`config.mk`:
```
export PLATFORM = ihp-sg13g2
export DESIGN_NAME = switch_allocator
export DESIGN_NICKNAME = d
export VERILOG_FILES = /design/src/rtl/switch_allocator.sv
export SDC_FILE = /design/constraint.sdc
export NUM_CORES = 1
export LEC_CHECK = 0
export ABC_AREA = 1
export BUFFER_PORTS_ARGS = -buffer_cell sg13g2_buf_2
export CORE_AREA = 17 17 190 193
export CTS_CLUSTER_DIAMETER = 60
export DETAILED_ROUTE_END_ITERATION = 10
export DIE_AREA = 0 0 207 210
export HOLD_SLACK_MARGIN = 0.12
export PLACE_DENSITY_LB_ADDON = 0.15
export SLEW_MARGIN = 5
export SYNTH_ARGS = -nofsm -noshare
export SYNTH_HDL_FRONTEND = slang
export SYNTH_SLANG_ARGS = --single-unit
export TNS_END_PERCENT = 100
```
`constraint.sdc`:
```
create_clock -name clk -period 6 [get_ports clk]
set_input_delay 1.2 -clock clk [delete_from_list [all_inputs] [get_ports clk]]
set_output_delay 1.2 -clock clk [all_outputs]
set_load 0.02 [all_outputs]
```
`src/rtl/switch_allocator.sv`:
```
// Per-switch allocator: serializes header route lookups round-robin and grants
// crossbar outputs round-robin, holding each output until the packet's tail passes.
module switch_allocator #(
  parameter int unsigned PORTS_NUM = 5,
  parameter int unsigned ADDR_SIZE = 4,
  parameter int unsigned SEL_W     = 3
) (
  input  logic                           clk,
  input  logic                           rst,
  input  logic [PORTS_NUM-1:0]           hdr_valid,
  input  logic [PORTS_NUM*ADDR_SIZE-1:0] hdr_dest,
  input  logic [PORTS_NUM-1:0]           flit_fire,
  input  logic [PORTS_NUM-1:0]           flit_tail,
  output logic [ADDR_SIZE-1:0]           rt_dest,
  input  logic [3:0]                     rt_port,
  output logic [PORTS_NUM-1:0]           in_granted,
  output logic [PORTS_NUM-1:0]           in_drop,
  output logic [PORTS_NUM-1:0]           out_busy,
  output logic [PORTS_NUM*SEL_W-1:0]     xbar_sel,
  output logic                           route_err
);

  typedef enum logic [2:0] {IDLE, LOOKUP, REQ, ACTIVE, DROP} state_t;

  state_t               st      [PORTS_NUM];
  logic [SEL_W-1:0]     route   [PORTS_NUM];
  logic [SEL_W-1:0]     out_ptr [PORTS_NUM];
  logic [SEL_W-1:0]     lk_ptr;

  logic                 lk_found;
  logic [SEL_W-1:0]     lk_win;
  logic                 rt_ok;
  logic [PORTS_NUM-1:0] gnt_found;
  logic [SEL_W-1:0]     gnt_win [PORTS_NUM];

  // (base + off) mod PORTS_NUM, valid for base < PORTS_NUM and off < PORTS_NUM
  function automatic logic [SEL_W-1:0] wrap_add(logic [SEL_W-1:0] base, int unsigned off);
    int unsigned s;
    s = 32'(base) + off;
    if (s >= PORTS_NUM) s = s - PORTS_NUM;
    return SEL_W'(s);
  endfunction

  // Lookup arbiter: first input in LOOKUP at or after lk_ptr
  always_comb begin
    logic [SEL_W-1:0] idx;
    lk_found = 1'b0;
    lk_win   = '0;
    idx      = '0;
    for (int unsigned off = 0; off < PORTS_NUM; off++) begin
      idx = wrap_add(lk_ptr, off);
      if (!lk_found && st[idx] == LOOKUP) begin
        lk_found = 1'b1;
        lk_win   = idx;
      end
    end
  end

  assign rt_dest = (lk_found && !rst) ? hdr_dest[32'(lk_win)*ADDR_SIZE +: ADDR_SIZE] : '0;
  assign rt_ok   = 32'(rt_port) < PORTS_NUM;

  // Output allocators: per free output, first REQ input routed to it at or after out_ptr
  always_comb begin
    logic [SEL_W-1:0] idx;
    idx = '0;
    for (int unsigned j = 0; j < PORTS_NUM; j++) begin
      gnt_found[j] = 1'b0;
      gnt_win[j]   = '0;
      if (!out_busy[j]) begin
        for (int unsigned off = 0; off < PORTS_NUM; off++) begin
          idx = wrap_add(out_ptr[j], off);
          if (!gnt_found[j] && st[idx] == REQ && 32'(route[idx]) == j) begin
            gnt_found[j] = 1'b1;
            gnt_win[j]   = idx;
          end
        end
      end
    end
  end

  // Per-input FSMs, pointers and registered outputs
  always_ff @(posedge clk) begin
    if (rst) begin
      for (int unsigned i = 0; i < PORTS_NUM; i++) begin
        st[i]      <= IDLE;
        route[i]   <= '0;
        out_ptr[i] <= '0;
      end
      lk_ptr     <= '0;
      in_granted <= '0;
      in_drop    <= '0;
      out_busy   <= '0;
      xbar_sel   <= '0;
      route_err  <= 1'b0;
    end else begin
      route_err <= 1'b0;

      for (int unsigned i = 0; i < PORTS_NUM; i++) begin
        case (st[i])
          IDLE: begin
            if (hdr_valid[i]) st[i] <= LOOKUP;
          end
          ACTIVE: begin
            if (flit_fire[i] && flit_tail[i]) begin
              st[i]              <= IDLE;
              in_granted[i]      <= 1'b0;
              out_busy[route[i]] <= 1'b0;
            end
          end
          DROP: begin
            if (flit_fire[i] && flit_tail[i]) begin
              st[i]         <= IDLE;
              in_granted[i] <= 1'b0;
              in_drop[i]    <= 1'b0;
            end
          end
          default: ;
        endcase
      end

      if (lk_found) begin
        lk_ptr <= wrap_add(lk_win, 1);
        if (rt_ok) begin
          st[lk_win]    <= REQ;
          route[lk_win] <= SEL_W'(rt_port);
        end else begin
          // Unroutable header: accept and discard the whole packet
          st[lk_win]         <= DROP;
          in_granted[lk_win] <= 1'b1;
          in_drop[lk_win]    <= 1'b1;
          route_err          <= 1'b1;
        end
      end

      for (int unsigned j = 0; j < PORTS_NUM; j++) begin
        if (gnt_found[j]) begin
          st[gnt_win[j]]             <= ACTIVE;
          in_granted[gnt_win[j]]     <= 1'b1;
          out_busy[j]                <= 1'b1;
          xbar_sel[j*SEL_W +: SEL_W] <= gnt_win[j];
          out_ptr[j]                 <= wrap_add(gnt_win[j], 1);
        end
      end
    end
  end

endmodule

```
# Word-level counts from Yosys, hierarchy flattened
# Memories as Yosys holds them, arrays and structs flattened.
# Index checks and enable logic that the tools add are counted.
[word_totals]
output_inout_bits = 35
mem_bits_rw = 45
elab_cells = 695
mem_count = 3
regBits = 34
[mem_list]
columns = ["name", "depth", "word_bits", "rd", "rd_ports_with_merged_regs", "write_ports", "line_no", "source"]
rows = [
  ["out_ptr", 5, 3, 5, 0, 5, "27", "logic [SEL_W-1:0] out_ptr [PORTS_NUM];"],
  ["route", 5, 3, 30, 0, 5, "26", "logic [SEL_W-1:0] route [PORTS_NUM];"],
  ["st", 5, 3, 35, 0, 11, "25", "state_t st [PORTS_NUM];"],
]
[op_classes]
eq_ne = 60
reduce_logical = 107
n_addsub = 66
n_mux = 351
magnitude_cmp = 59
bitwise_logic = 38
shifts = 1
[ops]
columns = ["operator", "n"]
rows = [
  ["$mux 3", 129],
  ["$mux 1", 182],
  ["$mux 5", 28],
  ["$eq 3x2->1 const B", 40],
  ["$ge 4x3->1 const B", 30],
  ["$sub 3x3->3 const B", 36],
  ["$logic_and 1x1->1", 66],
  ["$add 3x1->4 const B", 12],
  ["$add 3x2->4 const B", 12],
  ["$lt 3x4->1 const B", 11],
  ["$or 5x5->5", 7],
  ["$demux 1 s3", 11],
  ["$ge 3x1->1 const B", 11],
  ["$eq 3x1->1 const B", 10],
  ["$eq 3x3->1 const B", 10],
  ["$logic_not 3->1", 10],
  ["$and 5x5->5", 5],
  ["$logic_not 1->1", 25],
  ["$not 5->5", 5],
  ["$add 3x3->4 const B", 6],
  ["$or 1x1->1", 21],
  ["$shiftx 20x6->4", 1],
  ["$ge 3x3->1 const B", 6],
  ["$reduce_or 2->1", 5],
  ["other kinds (3)", 3],
]

# Logic depth before layout (Yosys ltp)
# Gate-level depths: netlist of the first run.
# An unclocked memory read counts as a cell.
[logic_depth]
word_depth = 47
ltp_mapped = 25
mapped_depth_nobuf = 24

# Worst setup path after synthesis of the first run
# Ideal clock, no wire load.
[synth_path]
path_type = "register -> output"
from = "register lk_ptr[2]"
to = "output rt_dest[0]"
path_buffers = 2
setup_slack_ns = 2.929
t_arrival_ns = 1.871
t_required_ns = 4.800
stages_incl_launch_ff = 20
path_cell_list = "dfrbpq_1 > buf_16 > xor2_1 > inv_2 > nor2_2 > nand2_1 > a22oi_1 > nor2_1 > nor2_2 > nand2b_2 > nor3_1 > nor2_1 > nand2_2 > inv_2 > buf_2 > nand2_1 > nor2b_1 > nor2_1 > nor2b_1 > nor2_1"
[synth_via]
elab_chain_len = 19
word_cells_on_any_way = 46
cone_classes = "add/sub: 9; order compare: 5; eq/ne: 5; shift: 1; mux: 16; reduce/logical: 9; memory: 1"
[synth_lines]
columns = ["element", "line_no", "source"]
rows = [
  ["start: declaration", "28", "logic [SEL_W-1:0] lk_ptr;"],
  ["start signal: assignment", "122", "lk_ptr <= wrap_add(lk_win, 1);"],
  ["parallel branches: the longest is 18 deep, another holds $add 3x1->4", "n/a", ""],
  ["$mux 4 (*)", "59", "assign rt_dest = (lk_found && !rst) ? hdr_dest[32'(lk_win)*ADDR_SIZE +: ADDR_SIZE] : '0;"],
  ["end: declaration", "14", "output logic [ADDR_SIZE-1:0] rt_dest,"],
]
# Mark *: on every way between the ends.

==> flow_summary_export.csv, run 1 <==
group,metric,value,unit
synthesis,synth_register_bits,91,
sta,drv_fanout,1,
synthesis,synth.avg_cell_area,10.29,um2
global_route,vias_in_the_first_global_route,10588,
global_route,global_route_wire_length_before_repair,69220,um
global_route,grt_start_max_net_pins,17,
synthesis,post_synth_inst_count,1707,
synthesis,yosysSeqAreaShare,0.2539,
power,power-per-cell-area,251.1,mW/mm2
drt,drt.antenna.violating_nets,0,
power,cellLeakagePower,0.7358,uW
job,drv_cap,0,
sta,fin_skew,6.666,ps
sta,worstMarginPinSlew,973.3,ps
sta,fin_worst_hold_slack,303.3,ps
synthesis,synth.cell_area,0.01756,mm2
clock_tree,cts_setup_buffers,0,
clock_tree,cts.repair.resized,0,
floorplanning,floorplan.die_area,0.04347,mm2
layout,drive_above_1_share,0.08565,
sta,setup_repair_after_global_routing_missed_its_margin,"no",
sta,final_min_period_over_clock_period,0.6445,
layout,antenna_cells_inserted,0,
synthesis,synth_area_leaders,"dfrbpq_1 25%, nand2_1 20%, nor2_1 9.2%",
drt,routed_wirelength,45690,um
placed_design,dp.final_hpwl,38120,um
run_status,failing_checks,"fanout limit",
critical_path,worst_r2r_path_depth,21,
sta,tns,0,ps
sta,clock.fmax,258.6,MHz
floorplanning,tapCellCount,0,
clock_tree,cts.hold.buffers_added,0,
synthesis,post_synth_num_cell_types,33,
min_path,hold_depth,2,
drt,firstDrtPassIters,5,
floorplanning,floorplan.initialDensity,0.5860,
drt,drt-initial-drc-count,925,
sta,hold_viol_final,0,
critical_path,worstSetupPathDepth,21,
critical_path,worst_ep_arrival_time,2670,ps
sta,timing.final.crit_period,3867,ps
layout,syn_to_final_growth,9.714,%
clock_tree,cts-root-to-sink-buffers,2,
clock_tree,clock_network_latency_to_the_later_pin_of_the_worst_skew_pair,300,ps
critical_path,worstSetupPathType,"reg -> out",
sta,slew_violations,0,
floorplanning,design.portCount,76,
run_status,status,"finished with violations",
critical_path,worst_path_largest_cell_delay,320,ps
layout,finalCoreUtilization,0.6429,
power,power.ir.vdd_worst,8.552,mV
clock_tree,numClockSinks,91,
clock_tree,cts-buffers-inserted,17,
critical_path,critPathSlowestCell,"nor3_1",
drt,detail_route.wl_per_cell,24.46,um
synthesis,netlist.top_cell.by_area,"dfrbpq_1",
critical_path,timing.critical_path.to_type,"primary output",
placed_design,finalWeightedCongestion,0.5793,
global_route,grt_antenna_before_repair,0,
sta,timing.slew.headroom,0.6118,
floorplanning,die_width,207,um
critical_path,worst_setup_path_start_kind,"flop",
critical_path,critical_path_most_common_cell,"nand2_1",
clock_tree,cts.root.buffer_cell,"buf_8",
critical_path,cp_max_fo,6,
critical_path,crit_chain,"inv_1 > nor3_1 > inv_1 > o21ai_1 > nand2_1 > nor2b_1 > nor2_2 > nand2_1 > nand2_1 > nand2b_1 > nand2_1 > nor2_1 > nand2_2 > nor2_2 > buf_1 > nand2_2 > nor2b_1 > nor2_1 > nor2b_1 > nor2_1 > buf_2",
global_route,overflow,0,
clock_tree,cts-htree-levels,4,
synthesis,ys.warnings.count,3,
clock_tree,tritoncts,"built",
sta,timing.final.setup_violations,0,
min_path,min-delay-path-class,"reg -> reg",
critical_path,largest_delay_share_family_worst_path,"simple AND/OR/NAND/NOR gates",
synthesis,synth_largest_type_area_fraction,0.2539,
drt,drc,0,
drt,detailroute.via_count,11585,
global_route,grtUsageTotal,0.1384,
floorplanning,floorplan.rows,46,
critical_path,required_worst_endpoint,4800,ps
floorplanning,core_area,0.02996,mm2
layout,final_net_count,1906,
floorplanning,fp.dieH,210,um
clock_tree,clkSlewWorstSetupHoldPaths,30,ps
placed_design,io_buffer_count,75,
drt,drt-vias-per-instance,6.202,
critical_path,cp.buffers_inverters,4,
## placed cells by master, fill, tap and decap left out, drive strengths merged
cell	count
inv	225
nand4	20
and3	2
nor3	63
xnor2	9
nand2	494
o21ai	106
and2	2
a221oi	1
a22oi	18
nor2	249
nor4	6
nand3b	3
tiehi	91
xor2	4
nand3	171
a21oi	115
nand2b	33
dfrbpq	91
nor2b	41
a21o	8
buf	116
## flip-flops by register name, indices dropped and copies added, names as in the netlist
signal      flops
route          21
out_ptr        15
st             21
lk_ptr          3
in_drop         5
in_granted      5
route_err       1
xbar_sel       15
out_busy        5
## cells in the mapped netlist, drive strengths merged
library cell,count
nand2,494
nor2,249
inv,220
nand3,171
a21oi,115
o21ai,106
dfrbpq,91
nor3,63
buf,50
nor2b,41
nand2b,33
nand4,20
a22oi,18
xnor2,9
a21o,8
nor4,6
xor2,4
nand3b,3
and2,2
and3,2
a221oi,1
tiehi,1
## worst min-delay path: stages, from the launching register on
cell      delay [ps]
dfrbpq_1         170
nand2_1           40
a21oi_1           50
## kinds of logic (layout without fill, tap and decap cells)
group	count (synthesis)	in the layout	share of synthesized area
other	1	91	0.0004134
xor gates and xnor gates	13	13	0.01075
buffers and inverters	270	341	0.1028
AOI/OAI and AO/OA	248	248	0.1325
DFF	91	91	0.2539
and+or+nand+nor	1084	1084	0.4996
## report_power, final
part	internal [uW]	total, uW	switching (uW)
clock	402	607	205
sequential	1110	1250	133
combinational	910	2980	2070
total	2430	4840	2410
## metal layers
layer,GRT usage,share of wire,routed length [um],vias up
Metal4,0.01127,0.092,4217,26
Metal5,0.002438,0.0074,337,-
Metal1,-,-,-,5770
Metal3,0.2189,0.44,20030,616
Metal2,0.3322,0.46,21100,5173
## layout make-up
type / count / area [um2]
clock inverters: 5 / 27.22
clock buffers: 17 / 749.3
repair buffers: 99 / 854.6
tie cells: 91 / 660.4
flip-flops and latches: 91 / 4458
multi-input cells: 1345 / 11290
fillers: 1731 / 10700
inverters: 220 / 1227
## per-stage QoR
step	total power (uW)	std cells	setup slack [ps]	instance area [um2]
final	4837	1868	2133	19260
after global routing	5204	1868	1844	19260
after CTS	4781	1868	2170	19260
after detailed placement	4155	1846	2517	18490
after global placement	4103	1846	2665	18490
after floorplan	3423	1797	2929	18210
## final timing paths
kind	to	slack, ps	from
worst min-delay path	xbar_sel[8]	300	xbar_sel[8]
worst max register to register	in_granted[1]	3220	st[4][1]
worst min register to register	xbar_sel[8]	300	xbar_sel[8]
worst max-delay path	rt_dest[3]	2130	st[1][0]
Power figures use the tool's default switching activity.
==> run 2, diff against run 1 <==
clock period = 3.6 ns   (was 6 ns; I/O delays follow)
==> run 2 against run 1 <==
The flow still finishes with violations (fanout limit). Critical path depth decreased by 2. Critical endpoint unchanged. Combinational power increased by 67%. Sequential power increased by 66%. Highest routed layer unchanged. Design area increased by 0.15%. Clock-buffer cell count unchanged.
==> flow_summary_export.csv, run 2 (synthesis gave the netlist of run 1 again) <==
group,metric,value,unit
layout,finalCoreUtilization,0.6439,
power,p_total,8068,uW
critical_path,worst_setup_path_start_kind,"flop",
sta,timing.final.setup_violations,0,
floorplanning,tapCellCount,0,
power,power.ir.vdd_worst,13.14,mV
global_route,grtUsageTotal,0.1375,
sta,final_critical_path_setup_slack,252.8,ps
floorplanning,die_width,207,um
sta,timing.slew.headroom,0.7001,
layout,final_net_count,1908,
clock_tree,clkSlewWorstSetupHoldPaths,30,ps
sta,fin_skew,5.215,ps
critical_path,cp_max_fo,6,
sta,hold_viol_final,0,
sta,setup_repair_after_global_routing_missed_its_margin,"no",
sta,tns,0,ps
run_status,failing_checks,"fanout limit",
critical_path,worst_ep_arrival_time,2630,ps
layout,syn_to_final_growth,9.879,%
job,drv_cap,0,
global_route,vias_in_the_first_global_route,10744,
placed_design,finalWeightedCongestion,0.5858,
drt,wirelength_metal2,21050,um
sta,timing.final.crit_period,3347,ps
global_route,grt_antenna_before_repair,0,
clock_tree,cts.repair.resized,0,
global_route,overflow,0,
drt,firstDrtPassIters,5,
sta,worstMarginPinSlew,752.0,ps
clock_tree,cts_setup_buffers,0,
power,power-per-cell-area,418.2,mW/mm2
drt,routed_wirelength,45340,um
floorplanning,core_area,0.02996,mm2
drt,metal3WireLength,19820,um
drt,drt.antenna.violating_nets,0,
floorplanning,fp.dieH,210,um
clock_tree,numClockSinks,91,
layout,final_common_cell,"nand2_1",
sta,final_min_period_over_clock_period,0.9298,
floorplanning,floorplan.rows,46,
drt,drc,0,
clock_tree,clock_network_latency_to_the_later_pin_of_the_worst_skew_pair,300,ps
layout,drive_above_1_share,0.08717,
global_route,grt_start_max_net_pins,17,
min_path,min-delay-path-class,"reg -> reg",
clock_tree,cts-htree-levels,4,
drt,wl_metal4,3997,um
critical_path,required_worst_endpoint,2880,ps
power,cellLeakagePower,0.7308,uW
global_route,global_route_wire_length_before_repair,69280,um
run_status,status,"finished with violations",
drt,drt-initial-drc-count,1000,
clock_tree,cts-root-to-sink-buffers,2,
floorplanning,floorplan.die_area,0.04347,mm2
floorplanning,design.portCount,76,
drt,drt-vias-per-instance,6.234,
sta,drv_fanout,1,
drt,detail_route.wl_per_cell,24.24,um
sta,slew_violations,0,
layout,most_used_cells_in_the_layout_excluding_fill_and_tap_cells,"477 x nand2_1, 223 x nor2_1, 211 x inv_1, 171 x nand3_1, 112 x a21oi_1",
layout,largest_registers,"route (21), st (21)",
critical_path,worstSetupPathType,"reg -> out",
clock_tree,cts-buffers-inserted,17,
floorplanning,floorplan.initialDensity,0.5860,
layout,antenna_cells_inserted,0,
sta,clock.fmax,298.8,MHz
critical_path,timing.critical_path.to_type,"primary output",
placed_design,post-place-ws,650.3,ps
clock_tree,cts.root.buffer_cell,"buf_8",
placed_design,io_buffer_count,75,
clock_tree,cts.hold.buffers_added,0,
drt,detailroute.via_count,11657,
placed_design,dp.final_hpwl,37980,um
clock_tree,tritoncts,"built",
-- run 2: cell type report --
cell class | instances | area, um2
sequential | 91 | 4458
multi-input combinational | 1345 | 11300
inverter | 220 | 1227
clock inverter | 5 | 27.22
fill | 1755 | 10670
timing repair buffer | 101 | 870.9
clock buffer | 17 | 749.3
tie | 91 | 660.4
-- run 2: critical path, cell delays in order (launching register included) --
cell and delay (ps):
dfrbpq_1 250, xor2_1 310, inv_2 120, nor2_2 130, nand2_1 70, a22oi_1 100, nor2_1 50, nor2_2 120
nand2b_2 140, nor3_2 40, nor2_1 90, nand2_2 120, nor2_2 140, buf_1 160, nand2_2 120, nor2b_1 80
nor2_1 50, nor2b_1 70, nor2_1 60, buf_2 110
-- run 2: worst paths after layout --
kind	start	endpoint	slack [ps]	cells past startpoint
max	lk_ptr[0]	rt_dest[3]	250	19
min	xbar_sel[11]	xbar_sel[11]	310	2
max reg2reg	st[4][1]	st[3][0]	850	17
min reg2reg	xbar_sel[11]	xbar_sel[11]	310	2
-- run 2: report_power, final --
| group | internal [uW] | switching, uW | total [uW] |
|---|---|---|---|
| combinational | 1520 | 3460 | 4980 |
| sequential | 1860 | 222 | 2080 |
| clock | 670 | 338 | 1010 |
| total | 4040 | 4020 | 8070 |
-- run 2: metrics by stage --
step,cell area (um2),hold WS [ps],cells
2_1_floorplan,18210,273.2,1797
3_3_place_gp,18500,286.2,1848
3_5_place_dp,18500,292.4,1848
4_1_cts,19280,302.0,1870
5_1_grt,19290,321.7,1870
6_report,19290,306.2,1870
-- run 2: layer usage --
layer	global-route usage	share of wire	vias to the layer above
Metal3	0.2185	0.44	605
Metal4	0.01366	0.088	36
Metal5	0.003738	0.010	-
Metal1	-	-	5776
Metal2	0.3244	0.46	5240
